===== config.mk =====
export PLATFORM = ihp-sg13g2
export DESIGN_NAME = pad_reader_multi
export DESIGN_NICKNAME = d
export VERILOG_FILES = /design/src/rtl/pad_reader_multi.sv
export SDC_FILE = /design/constraint.sdc
export NUM_CORES = 1
export LEC_CHECK = 0
export ABC_CLOCK_PERIOD_IN_PS = 7400
export BUFFER_PORTS_ARGS = -buffer_cell sg13g2_buf_2
export CAP_MARGIN = 20
export CORE_ASPECT_RATIO = 1.1
export CORE_MARGIN = 18
export CORE_UTILIZATION = 47
export DETAILED_ROUTE_END_ITERATION = 8
export GPL_ROUTABILITY_DRIVEN = 0
export PLACE_DENSITY = 0.79
export SLEW_MARGIN = 40
export SYNTH_ARGS = -nofsm -noshare
export SYNTH_HDL_FRONTEND = slang
export SYNTH_SLANG_ARGS = --single-unit
export TNS_END_PERCENT = 100

===== constraint.sdc =====
create_clock -name clk -period 7.4 [get_ports clk]
set_clock_uncertainty 0.2 [all_clocks]
set_input_delay 1.85 -clock clk [delete_from_list [all_inputs] [get_ports clk]]
set_output_delay 1.85 -clock clk [all_outputs]
set_load 0.01 [all_outputs]

===== src/rtl/pad_reader_multi.sv =====
// NES/SNES controller poller: drives a shared latch/pad_clk to NUM_PADS pads, shifts in
// their serial data and publishes registered button state with press/release edge pulses.
module pad_reader_multi #(
    parameter int unsigned NUM_PADS     = 2,
    parameter int unsigned NUM_BITS     = 8,
    parameter int unsigned LATCH_CYCLES = 600,
    parameter int unsigned HALF_CYCLES  = 300,
    parameter int unsigned POLL_CYCLES  = 833333
) (
    input  logic                         clk,
    input  logic                         reset,
    input  logic                         enable,
    input  logic [NUM_PADS-1:0]          data,
    output logic                         latch,
    output logic                         pad_clk,
    output logic [NUM_PADS*NUM_BITS-1:0] buttons,
    output logic [NUM_PADS*NUM_BITS-1:0] pressed,
    output logic [NUM_PADS*NUM_BITS-1:0] released,
    output logic                         valid
);

    localparam int unsigned PHASE_MAX = (LATCH_CYCLES > HALF_CYCLES) ? LATCH_CYCLES : HALF_CYCLES;
    localparam int unsigned CW = $clog2(PHASE_MAX + 1);
    localparam int unsigned IW = $clog2(NUM_BITS + 1);
    localparam int unsigned PW = $clog2(POLL_CYCLES + 1);

    localparam logic [CW-1:0] LATCH_LAST = CW'(LATCH_CYCLES - 1);
    localparam logic [CW-1:0] HALF_LAST  = CW'(HALF_CYCLES - 1);
    localparam logic [IW-1:0] BIT_LAST   = IW'(NUM_BITS - 1);
    localparam logic [PW-1:0] POLL_LAST  = PW'(POLL_CYCLES - 1);

    typedef enum logic [2:0] {IDLE, LATCH, LOW, HIGH, DONE, WAIT} state_t;

    state_t                        state;
    logic [CW-1:0]                 phase_cnt;
    logic [IW-1:0]                 bit_idx;
    logic [PW-1:0]                 poll_cnt;
    logic [NUM_PADS*NUM_BITS-1:0]  shift_flat;
    logic                          sample;
    logic                          poll_due;
    logic                          start;

    assign sample   = (state == LOW) && (phase_cnt == HALF_LAST);
    assign poll_due = (poll_cnt == POLL_LAST);
    // A new frame begins from IDLE immediately, or after DONE/WAIT once the poll period has elapsed.
    assign start    = enable && ((state == IDLE) ||
                                 (((state == DONE) || (state == WAIT)) && poll_due));

    // Each pad shifts in at the MSB, so after NUM_BITS samples the first bit sits at index 0.
    for (genvar p = 0; p < NUM_PADS; p++) begin : g_pad
        logic [NUM_BITS-1:0] sreg;

        always_ff @(posedge clk or posedge reset) begin
            if (reset) begin
                sreg <= '0;
            end else if (sample) begin
                sreg <= {~data[p], sreg[NUM_BITS-1:1]};
            end
        end

        assign shift_flat[p*NUM_BITS +: NUM_BITS] = sreg;
    end

    always_ff @(posedge clk or posedge reset) begin
        if (reset) begin
            state     <= IDLE;
            phase_cnt <= '0;
            bit_idx   <= '0;
            poll_cnt  <= '0;
            latch     <= 1'b0;
            pad_clk   <= 1'b0;
            buttons   <= '0;
            pressed   <= '0;
            released  <= '0;
            valid     <= 1'b0;
        end else begin
            pressed  <= '0;
            released <= '0;
            valid    <= 1'b0;

            if (!poll_due) begin
                poll_cnt <= poll_cnt + PW'(1);
            end

            if (state == DONE) begin
                buttons  <= shift_flat;
                pressed  <= shift_flat & ~buttons;
                released <= ~shift_flat & buttons;
                valid    <= 1'b1;
            end

            if (start) begin
                state     <= LATCH;
                latch     <= 1'b1;
                phase_cnt <= '0;
                poll_cnt  <= '0;
            end else begin
                case (state)
                    LATCH: begin
                        if (phase_cnt == LATCH_LAST) begin
                            state     <= LOW;
                            latch     <= 1'b0;
                            phase_cnt <= '0;
                            bit_idx   <= '0;
                        end else begin
                            phase_cnt <= phase_cnt + CW'(1);
                        end
                    end
                    LOW: begin
                        if (phase_cnt == HALF_LAST) begin
                            phase_cnt <= '0;
                            if (bit_idx == BIT_LAST) begin
                                state <= DONE;
                            end else begin
                                state   <= HIGH;
                                pad_clk <= 1'b1;
                            end
                        end else begin
                            phase_cnt <= phase_cnt + CW'(1);
                        end
                    end
                    HIGH: begin
                        if (phase_cnt == HALF_LAST) begin
                            state     <= LOW;
                            pad_clk   <= 1'b0;
                            phase_cnt <= '0;
                            bit_idx   <= bit_idx + IW'(1);
                        end else begin
                            phase_cnt <= phase_cnt + CW'(1);
                        end
                    end
                    DONE:    state <= enable ? WAIT : IDLE;
                    WAIT:    if (!enable) state <= IDLE;
                    default: state <= IDLE;
                endcase
            end
        end
    end

endmodule


==> results of run 1 <==
## power by group
part,total [mW],internal (mW),switching (mW)
clock network,0.298,0.166,0.131
logic,0.144,0.0705,0.0732
registers,0.918,0.857,0.0601
total,1.36,1.09,0.264
## cells in the final DEF, fill, tap and decap left out, types with 2 or more instances in the layout
| master | synthesis | final |
|---|---|---|
| buf_2 | 4 | 55 |
| xnor2_1 | 10 | 10 |
| a21oi_1 | 8 | 8 |
| a221oi_1 | 3 | 3 |
| and3_1 | 17 | 17 |
| xor2_1 | 14 | 14 |
| or4_1 | 2 | 2 |
| a21o_1 | 4 | 4 |
| mux2_1 | 28 | 28 |
| or3_1 | 2 | 2 |
| nor2_2 | 3 | 3 |
| nor4_2 | 2 | 2 |
| nor2b_1 | 5 | 5 |
| nor4_1 | 12 | 12 |
| nor3_1 | 28 | 28 |
| nand3_1 | 9 | 9 |
| and2_1 | 10 | 10 |
| nand2_1 | 23 | 23 |
| nand4_1 | 17 | 17 |
| o21ai_1 | 19 | 19 |
| nand2b_1 | 14 | 14 |
| buf_1 | 7 | 29 |
| nor2_1 | 27 | 27 |
| inv_1 | 33 | 41 |
| and4_1 | 2 | 2 |
| dfrbpq_1 | 104 | 104 |
| a22oi_1 | 3 | 3 |
| or2_1 | 3 | 3 |
| buf_8 | 0 | 16 |
## cell usage after synthesis
master | instances | area, sq um
a21o_1 | 4 | 50.8
a21oi_1 | 8 | 72.6
a221oi_1 | 3 | 43.5
a22oi_1 | 3 | 32.5
and2_1 | 10 | 90.7
and3_1 | 17 | 216
and4_1 | 2 | 29.0
buf_1 | 7 | 50.8
buf_2 | 4 | 36.3
buf_4 | 1 | 14.5
dfrbpq_1 | 104 | 5090
inv_1 | 33 | 180
mux2_1 | 28 | 508
nand2_1 | 23 | 167
nand2b_1 | 14 | 127
nand3_1 | 9 | 81.6
nand3b_1 | 1 | 12.7
nand4_1 | 17 | 185
nor2_1 | 27 | 196
nor2_2 | 3 | 32.7
nor2b_1 | 5 | 45.4
nor3_1 | 28 | 254
nor4_1 | 12 | 131
nor4_2 | 2 | 43.5
o21ai_1 | 19 | 172
or2_1 | 3 | 27.2
or2_2 | 1 | 10.9
or3_1 | 2 | 25.4
or4_1 | 2 | 29.0
xnor2_1 | 10 | 145
xor2_1 | 14 | 203
## state kept, by name, summed over array words and instances (netlist names)
name        cells
bit_idx         4
g_pad.sreg     16
valid           1
pressed        16
latch           1
pad_clk         1
state           3
buttons        16
released       16
phase_cnt      10
poll_cnt       20
## path summary, 6_finish.rpt
path	start	end	slack, ns	cells past startpoint
worst max-delay path	enable	state[0]	4.44	7
worst min-delay path	pad_clk	pad_clk	0.08	2
worst max register to register	phase_cnt[0]	g_pad[0].sreg[4]	5.38	5
worst min register to register	pad_clk	pad_clk	0.08	2
max in group asynchronous	reset	pressed[0]	4.45	6
min in group asynchronous	reset	state[1]	1.61	2
## per-stage QoR
stage	hold WS [ns]	utilization, %	setup WS, ns
after floorplan	0.0598	-	3.35
after global placement	0.0725	51.9	4.14
after detailed placement	0.0743	51.9	4.09
after CTS	0.0871	54.4	4.44
after global routing	0.107	54.4	4.37
final	0.0828	54.4	4.44
## worst max-delay path: stages
cell and delay (ns):
buf_2 0.06, nor2b_1 0.16, nand2_1 0.12, nor4_2 0.26
or2_1 0.22, buf_1 0.18, or3_1 0.12
## area by class of cell
type / instances / share of cell area [%]
sequential: 104 / 54.5
multi-input combinational: 267 / 31.4
timing repair buffer: 84 / 7.59
clock buffer: 17 / 4.19
inverter: 33 / 1.92
clock inverter: 8 / 0.466
## logic make-up (layout without fill, tap and decap cells)
group	count (synthesis)	in the layout	share of synthesized area, %
AND/OR/NAND/NOR	178	178	20.5
flip-flops	104	104	61.3
buffers and inverters	45	142	3.39
AO/OA/AOI/OAI	37	37	4.48
multiplexers	28	28	6.11
XOR/XNOR	24	24	4.19
## per-layer routing
metal / part of all wire (%) / wire [um]
Metal2: 52 / 6850
Metal3: 45 / 5950
Metal4: 3.6 / 472
Metal5: 0.015 / 2
==> results_dict.tcl, run 1 <==
set metrics [dict create \
    nFillCells 880 \
    grt-ovfl-total 0 \
    period_needed_ns 2.96 \
    coreArea_sq_um 17200 \
    post-cts-setup-buffer-count 0 \
    drive_gt1_share_pct 15.2 \
    yosys.cell_types.count 31 \
    grt_pass1_vias 3345 \
    final_max_slew_viol_count 0 \
    multiInputGateArea_sq_um 2930 \
    cts_made_buffers 17 \
    cp.required_ns 7.42 \
    ys_warn_count 1 \
    die_y_um 175 \
    p_leak_nw 548 \
    syn_area_per_cell_sq_um 20.0 \
    slew_headroom_pct 73.9 \
    routed_via_density 6.35 \
    h-tree-depth 4 \
    use_metal3_pct 10.2 \
    drc_errors 0 \
    grt_pass1_wl_mm 21.8 \
    dp_hpwl_mm 10.1 \
    grtUsageTotal_pct 6.50 \
    synthesis.nets 421 \
    fmax_ghz 0.338 \
    ys_ff_latch 104 \
    cts_resized 0 \
    antenna_found_initial 0 \
    cts_tree "built" \
    status "complete, but fails checks" \
    final-seq-area_sq_um 5090 \
    layout.cells.non_filler 513 \
    total_power_mw 1.36 \
    violations "fanout limit" \
    crit_type "input pin to flop" \
    rows 36 \
    finalWirelength_mm 13.3 \
    min_path_type "flop to flop" \
    cts_hold_buf 0 \
    cts-root-buf "buf_4" \
    drv_fanout 1 \
    ioPinCount 56 \
    power.density_nw_per_um2 145 \
    tapcell.inserted 0 \
    grt_max_degree 17 \
    dr.pass1.iters 4 \
    cts_num_sinks 104 \
    drt_iter0_markers 172 \
    synthesis.area_sq_um 8310 \
    vias 3255 \
    clk_pin_slew_worst_paths_ns 0.04 \
    clock_latency_ns 0.33 \
    ir_worst_vdd_v 0.00279 \
    nNetsFinal 512 \
    max_cap_viol_count 0 \
    wl_per_cell_um 25.9 \
    grt_busiest_layer "Metal2" \
    netlist_instances 416 \
    worst_slew_pin_slew_ns 0.654 \
    setup.worst_path.end_class "flop" \
    floorplan.initialDensity_pct 48.4 \
    die_w_um 163 \
    fin_area_sq_um 9350 \
    start_kind "input pin" \
    cp_max_fo 7 \
    ant_nets 0 \
    io_buffers 55 \
    min_period_over_period_pct 40.0 \
    cts_max_path_buffers 2 \
    ys_seq_area_share_pct 61.3 \
    metal2_usage_pct 16.4 \
    fp.dieArea_sq_um 28600 \
    diodes 0 \
    rsz0062_at_grt "false" \
    dp.cells 488 \
    hold_violations 0 \
    setup_tns_ns 0 \
    setup_violations 0 \
    syn2layout_area_growth_pct 12.6 \
    grtUsagemetal4_pct 0.173 \
    critPathArrivalTime_ns 2.98 \
    placed_cell_area_sq_um 8920 \
]
Note: power is estimated with default switching activity, not from simulation.
==> run 2: changes to the inputs <==
--- a/config.mk
+++ b/config.mk
@@ -5,7 +5,8 @@
 export SDC_FILE = /design/constraint.sdc
 export NUM_CORES = 1
 export LEC_CHECK = 0
-export ABC_CLOCK_PERIOD_IN_PS = 7400
+export ABC_AREA = 1
+export ABC_CLOCK_PERIOD_IN_PS = 2500
 export BUFFER_PORTS_ARGS = -buffer_cell sg13g2_buf_2
 export CAP_MARGIN = 20
 export CORE_ASPECT_RATIO = 1.1
@@ -13,7 +14,7 @@
 export CORE_UTILIZATION = 47
 export DETAILED_ROUTE_END_ITERATION = 8
 export GPL_ROUTABILITY_DRIVEN = 0
-export PLACE_DENSITY = 0.79
+export PLACE_DENSITY = 0.82
 export SLEW_MARGIN = 40
 export SYNTH_ARGS = -nofsm -noshare
 export SYNTH_HDL_FRONTEND = slang
==> constraint.sdc (replaced) <==
create_clock -name clk -period 2.5 [get_ports clk]
set_clock_uncertainty 0.2 [all_clocks]
set_input_delay 0.625 -clock clk [delete_from_list [all_inputs] [get_ports clk]]
set_output_delay 0.625 -clock clk [all_outputs]
set_load 0.01 [all_outputs]
==> run 2 against run 1 <==
Net effect:
- the flow still finishes with violations (fanout limit)
- area after synthesis shrank 3.3%
- core utilization fell by 0.55 points
- critical path depth is 1 higher
- register-to-register slack got worse by 4.6 ns
- design area decreased by 2.5%
- die area shrank 2.6%
- sequential power rose to 2.8 times the previous value
- count of clock-buffer cells in the layout unchanged
- power increased to 2.8 times the previous value
- sequential cell count is the same
- synthesized cell count is 8.4% higher
- critical path type is now flop to flop
- largest power group unchanged
- highest routed layer is now Metal4
==> results_dict.tcl, run 2 <==
set metrics [dict create \
    status "complete, but fails checks" \
    violations "fanout limit" \
    grt-ovfl-total 0 \
    final_common_cell "dfrbpq_1" \
    drt_iter0_markers 136 \
    clock_latency_ns 0.33 \
    critPathArrivalTime_ns 1.70 \
    startpoint "state[2]" \
    cts_hold_buf 0 \
    dr.pass1.iters 4 \
    synthesis.nets 456 \
    placed_cell_area_sq_um 8680 \
    ys_warn_count 1 \
    final_max_slew_viol_count 0 \
    cts_tree "built" \
    ys_ff_latch 104 \
    syn2layout_area_growth_pct 13.4 \
    vias 3333 \
    tapcell.inserted 0 \
    synthTopCellsByArea "dfrbpq_1 (63%), nand2_1 (6.5%), nor2_1 (5.0%)" \
    p_leak_nw 539 \
    post-cts-setup-buffer-count 0 \
    synth_most_common_cell "dfrbpq_1" \
    setup_violations 0 \
    cts_resized 0 \
    drc_errors 0 \
    finalWorstSetupSlack_ns 0.808 \
    yosys.cell_types.count 28 \
    setup_tns_ns 0 \
    start_kind "flop" \
    fp.dieArea_sq_um 27800 \
    cts_made_buffers 17 \
    ys_seq_area_share_pct 63.4 \
    period_needed_ns 1.69 \
    power.density_nw_per_um2 416 \
    nNetsFinal 552 \
    grt_pass1_vias 3422 \
    cts-root-buf "buf_4" \
    cp.required_ns 2.51 \
    coreArea_sq_um 16900 \
    min_path_type "flop to flop" \
    netlist_instances 451 \
    grtUsageTotal_pct 6.58 \
    cts_num_sinks 104 \
    final_cell_mix "dfrbpq_1 (104), nand2_1 (72), inv_1 (56), nor2_1 (55), buf_2 (55)" \
    slew_headroom_pct 88.0 \
    drv_fanout 1 \
    syn_area_per_cell_sq_um 17.8 \
    h-tree-depth 4 \
    setup.worst_path.end_class "flop" \
    min_period_over_period_pct 67.7 \
    clk_pin_slew_worst_paths_ns 0.04 \
    largest_register_ffs 20 \
    final_core_util_pct 53.9 \
    drive_gt1_share_pct 16.3 \
    grt_pass1_wl_mm 21.5 \
    max_cap_viol_count 0 \
    dp_hpwl_mm 9.89 \
    ys.flop_type "dfrbpq_1" \
    regMostFlops "poll_cnt" \
    ant_nets 0 \
    synth_area_leader_cell "dfrbpq_1" \
    die_y_um 173 \
    reg2reg_depth 8 \
    worstHoldStart "buttons[5]" \
    synth_common_cells "dfrbpq_1 (104), nand2_1 (72), nor2_1 (55), inv_1 (49), nor3_1 (42)" \
    ioPinCount 56 \
    rows 36 \
    ir_worst_vdd_v 0.00498 \
    cts_max_path_buffers 2 \
    diodes 0 \
    synth_top_area_share_pct 63.4 \
    rsz0062_at_grt "false" \
    pre_cts_ws_ns 0.593 \
    worst_slew_pin_slew_ns 0.301 \
    hold_violations 0 \
    die_w_um 161 \
    floorplan.initialDensity_pct 47.5 \
    grt_max_degree 17 \
    wl_per_cell_um 23.1 \
    antenna_found_initial 0 \
    whs_path_depth 1 \
    fmax_ghz 0.591 \
    crit_type "flop to flop" \
    routed_via_density 6.03 \
    rr_startpoint "state[2]" \
    finalWirelength_mm 12.8 \
    io_buffers 55 \
    total_power_mw 3.79 \
    synthesis.area_sq_um 8040 \
    fin_area_sq_um 9120 \
    cp_max_fo 8 \
]
==> run 2: cell types whose count changed after synthesis, moves of 14 or more <==
cell	before	now
nor2_1	27	55
inv_1	33	49
nand4_1	17	3
nor3_1	28	42
mux2_1	28	8
nand2_1	23	72
==> run 2: logic make-up (layout without fill, tap and decap cells) <==
group                  Yosys count  count (layout)  share of synthesized area [%]
AO/OA/AOI/OAI                   42              42                           4.88
XOR/XNOR                         8               8                           1.45
buffers and inverters           61             163                           4.61
flip-flops                     104             104                           63.4
multiplexers                     8               8                           1.81
AND/OR/NAND/NOR                228             228                           23.9
==> run 2: final cells by class <==
class                   count  area [sq um]
repair buffers             88           738
fillers                   913          7800
multi-input cells         286          2570
clock buffers              17           392
clock inverters             8          43.5
inverters                  50           276
flip-flops and latches    104          5090
==> run 2: worst paths after layout <==
check	to	slack [ns]
max	pressed[4]	0.81
min in group asynchronous	g_pad[1].sreg[6]	0.38
max in group asynchronous	poll_cnt[15]	1.21
max reg2reg	pressed[4]	0.81
min	pressed[5]	0.07
min reg2reg	pressed[5]	0.07
==> run 2: worst max-delay path, cell delays in order (launching register included) <==
cell	delay, ns
dfrbpq_1	0.24
inv_1	0.06
nor2_1	0.08
nand2_1	0.20
inv_1	0.22
buf_1	0.20
buf_1	0.20
nand2_1	0.10
nor2_1	0.07
==> run 2: through the flow <==
stage	cells	hold slack (ns)
final	553	0.0672
after CTS	553	0.0706
after detailed placement	528	0.0599
after floorplan	451	0.0504
after global placement	528	0.0547
after global routing	553	0.0833
==> run 2: routing by layer <==
layer	GRT usage, %	wire [um]
Metal4	0	318
Metal2	18.4	7440
Metal5	0	0
Metal3	9.02	5050
==> run 2: power by group <==
group	internal, mW	switching [mW]
combinational	0.153	0.177
clock	0.492	0.390
sequential	2.47	0.108
total	3.12	0.676
==> run 3: changes to the inputs <==
--- a/config.mk
+++ b/config.mk
@@ -6,7 +6,7 @@
 export NUM_CORES = 1
 export LEC_CHECK = 0
 export ABC_AREA = 1
-export ABC_CLOCK_PERIOD_IN_PS = 2500
+export ABC_CLOCK_PERIOD_IN_PS = 1660
 export BUFFER_PORTS_ARGS = -buffer_cell sg13g2_buf_2
 export CAP_MARGIN = 20
 export CORE_ASPECT_RATIO = 1.1
@@ -14,7 +14,7 @@
 export CORE_UTILIZATION = 47
 export DETAILED_ROUTE_END_ITERATION = 8
 export GPL_ROUTABILITY_DRIVEN = 0
-export PLACE_DENSITY = 0.82
+export PLACE_DENSITY = 0.79
 export SLEW_MARGIN = 40
 export SYNTH_ARGS = -nofsm -noshare
 export SYNTH_HDL_FRONTEND = slang
==> constraint.sdc (replaced) <==
create_clock -name clk -period 1.66 [get_ports clk]
set_clock_uncertainty 0.2 [all_clocks]
set_input_delay 0.415 -clock clk [delete_from_list [all_inputs] [get_ports clk]]
set_output_delay 0.415 -clock clk [all_outputs]
set_load 0.01 [all_outputs]
==> run 3 against run 2 <==
Net effect:
- the flow still finishes with violations (fanout limit)
- final cell count grew 2.4%
- critical path depth shrank 1
- die area is the same
- sequential cell count is the same
- fmax grew 14%
- design area grew 1.5%
- sequential share of layout area shrank 0.84 points
- count of clock-buffer cells in the layout is the same
- power grew 51%
- critical endpoint is now poll_cnt[11]
- register-to-register slack lost 0.64 ns
==> results_dict.tcl, run 3 (synthesized netlist as in run 2, its figures left out) <==
set metrics [dict create \
    status "complete, but fails checks" \
    violations "fanout limit" \
    h-tree-depth 4 \
    start_kind "flop" \
    nFillCells 920 \
    drive_gt1_share_pct 17.7 \
    post-cts-setup-buffer-count 0 \
    p_leak_nw 527 \
    rsz0062_at_grt "false" \
    drv_fanout 1 \
    metal2_usage_pct 17.6 \
    finalWirelength_mm 13.1 \
    cp_max_fo 4 \
    die_w_um 161 \
    cts_made_buffers 17 \
    slew_headroom_pct 91.0 \
    final-seq-area_sq_um 5090 \
    nNetsFinal 565 \
    ir_worst_vdd_v 0.00730 \
    timing.hold.ws_ns 0.0281 \
    largest_register_ffs 20 \
    critical-path-top-delay-family "simple AND/OR/NAND/NOR gates" \
    die_y_um 173 \
    min_path_type "input pin to flop" \
    rows 36 \
    setup.worst_path.end_class "flop" \
    cts_tree "built" \
    cts_num_sinks 104 \
    critPathArrivalTime_ns 1.49 \
    hold_violations 0 \
    routed_via_density 5.86 \
    cp.required_ns 1.67 \
    cts-root-buf "buf_4" \
    crit_path_cell_trace "nand2_2 -> nor3_1 -> nand2_1 -> nor3_1 -> and2_1 -> nor2_1 -> nor3_1" \
    grtUsagemetal4_pct 0 \
    cp_slowest_cell "dfrbpq_1" \
    final_cell_mix "dfrbpq_1 (104), nand2_1 (72), buf_2 (64), inv_1 (56), nor2_1 (55)" \
    grt_pass1_wl_mm 21.4 \
    slowest_delay_ns 0.23 \
    dp_hpwl_mm 10.2 \
    coreArea_sq_um 16900 \
    grt_max_degree 17 \
    regMostFlops "poll_cnt" \
    ant_nets 0 \
    crit_buf_inv 0 \
    worst_slew_pin_slew_ns 0.225 \
    drc_errors 0 \
    grt_pass1_vias 3378 \
    crit_type "flop to flop" \
    vias 3316 \
    grt_busiest_layer "Metal2" \
    cts_hold_buf 0 \
    io_buffers 55 \
    cts_max_path_buffers 2 \
    setup_violations 0 \
    power.density_nw_per_um2 620 \
    cp_common_cell "nor3_1" \
    max_cap_viol_count 0 \
    wl_per_cell_um 23.2 \
    final_max_slew_viol_count 0 \
    clock_latency_ns 0.34 \
    setup_tns_ns 0 \
    dr.pass1.iters 4 \
    tapcell.inserted 0 \
    period_needed_ns 1.49 \
    cts_resized 0 \
    clk_pin_slew_worst_paths_ns 0.04 \
    min_period_over_period_pct 89.6 \
    fmax_ghz 0.672 \
    grtUsageTotal_pct 6.59 \
    antenna_found_initial 0 \
    fp.dieArea_sq_um 27800 \
    ioPinCount 56 \
    final_common_cell "dfrbpq_1" \
    use_metal3_pct 9.71 \
    grt-ovfl-total 0 \
    floorplan.initialDensity_pct 47.5 \
    diodes 0 \
    syn2layout_area_growth_pct 15.2 \
    drt_iter0_markers 239 \
    multiInputGateArea_sq_um 2570 \
]
==> run 3: path summary, 6_finish.rpt <==
path                              from  cells after the start  slack [ns]               end
max reg2reg                poll_cnt[4]                      7        0.17      poll_cnt[11]
min                            data[0]                      2        0.03  g_pad[0].sreg[7]
max in group asynchronous        reset                      4        0.71      released[11]
max                        poll_cnt[4]                      7        0.17      poll_cnt[11]
min reg2reg                 buttons[2]                      1        0.06        pressed[2]
min in group asynchronous        reset                      2        0.10        bit_idx[1]
==> run 3: per-stage QoR <==
| stage | std cells | setup slack, ns | area (sq um) | power (mW) | utilization [%] |
|---|---|---|---|---|---|
| 3_3_place_gp | 540 | 0.130 | 8800 | 4.39 | 52.0 |
| 6_report | 566 | 0.173 | 9260 | 5.74 | 54.7 |
| 4_1_cts | 565 | 0.181 | 9240 | 5.77 | 54.6 |
| 2_1_floorplan | 451 | 0.348 | 8040 | 4.27 | - |
| 3_5_place_dp | 540 | 0.0944 | 8800 | 4.43 | 52.0 |
| 5_1_grt | 566 | 0.0408 | 9260 | 5.95 | 54.7 |
==> run 3: worst reg2reg max path, delay by kind of cell, from the launching register on <==
| family | cells | stage delay, ns |
|---|---|---|
| DFF | 1 | 0.23 |
| and+or+nand+nor | 7 | 0.91 |
==> run 3: cell type report <==
type                       instances  share of cell area [%]
clock buffer                      17                    4.23
inverter                          50                    3.02
timing repair buffer             101                    9.45
clock inverter                     8                   0.470
sequential                       104                    55.0
multi-input combinational        286                    27.8
==> run 3: layer usage <==
layer / wire length, um / vias up
Metal1: - / 1775
Metal2: 7650 / 1495
Metal3: 5270 / 46
Metal4: 216 / 0
Metal5: 0 / -
==> run 3: power by group <==
group / switching (mW) / internal, mW
Combinational: 0.270 / 0.235
Sequential: 0.166 / 3.72
Clock: 0.601 / 0.742
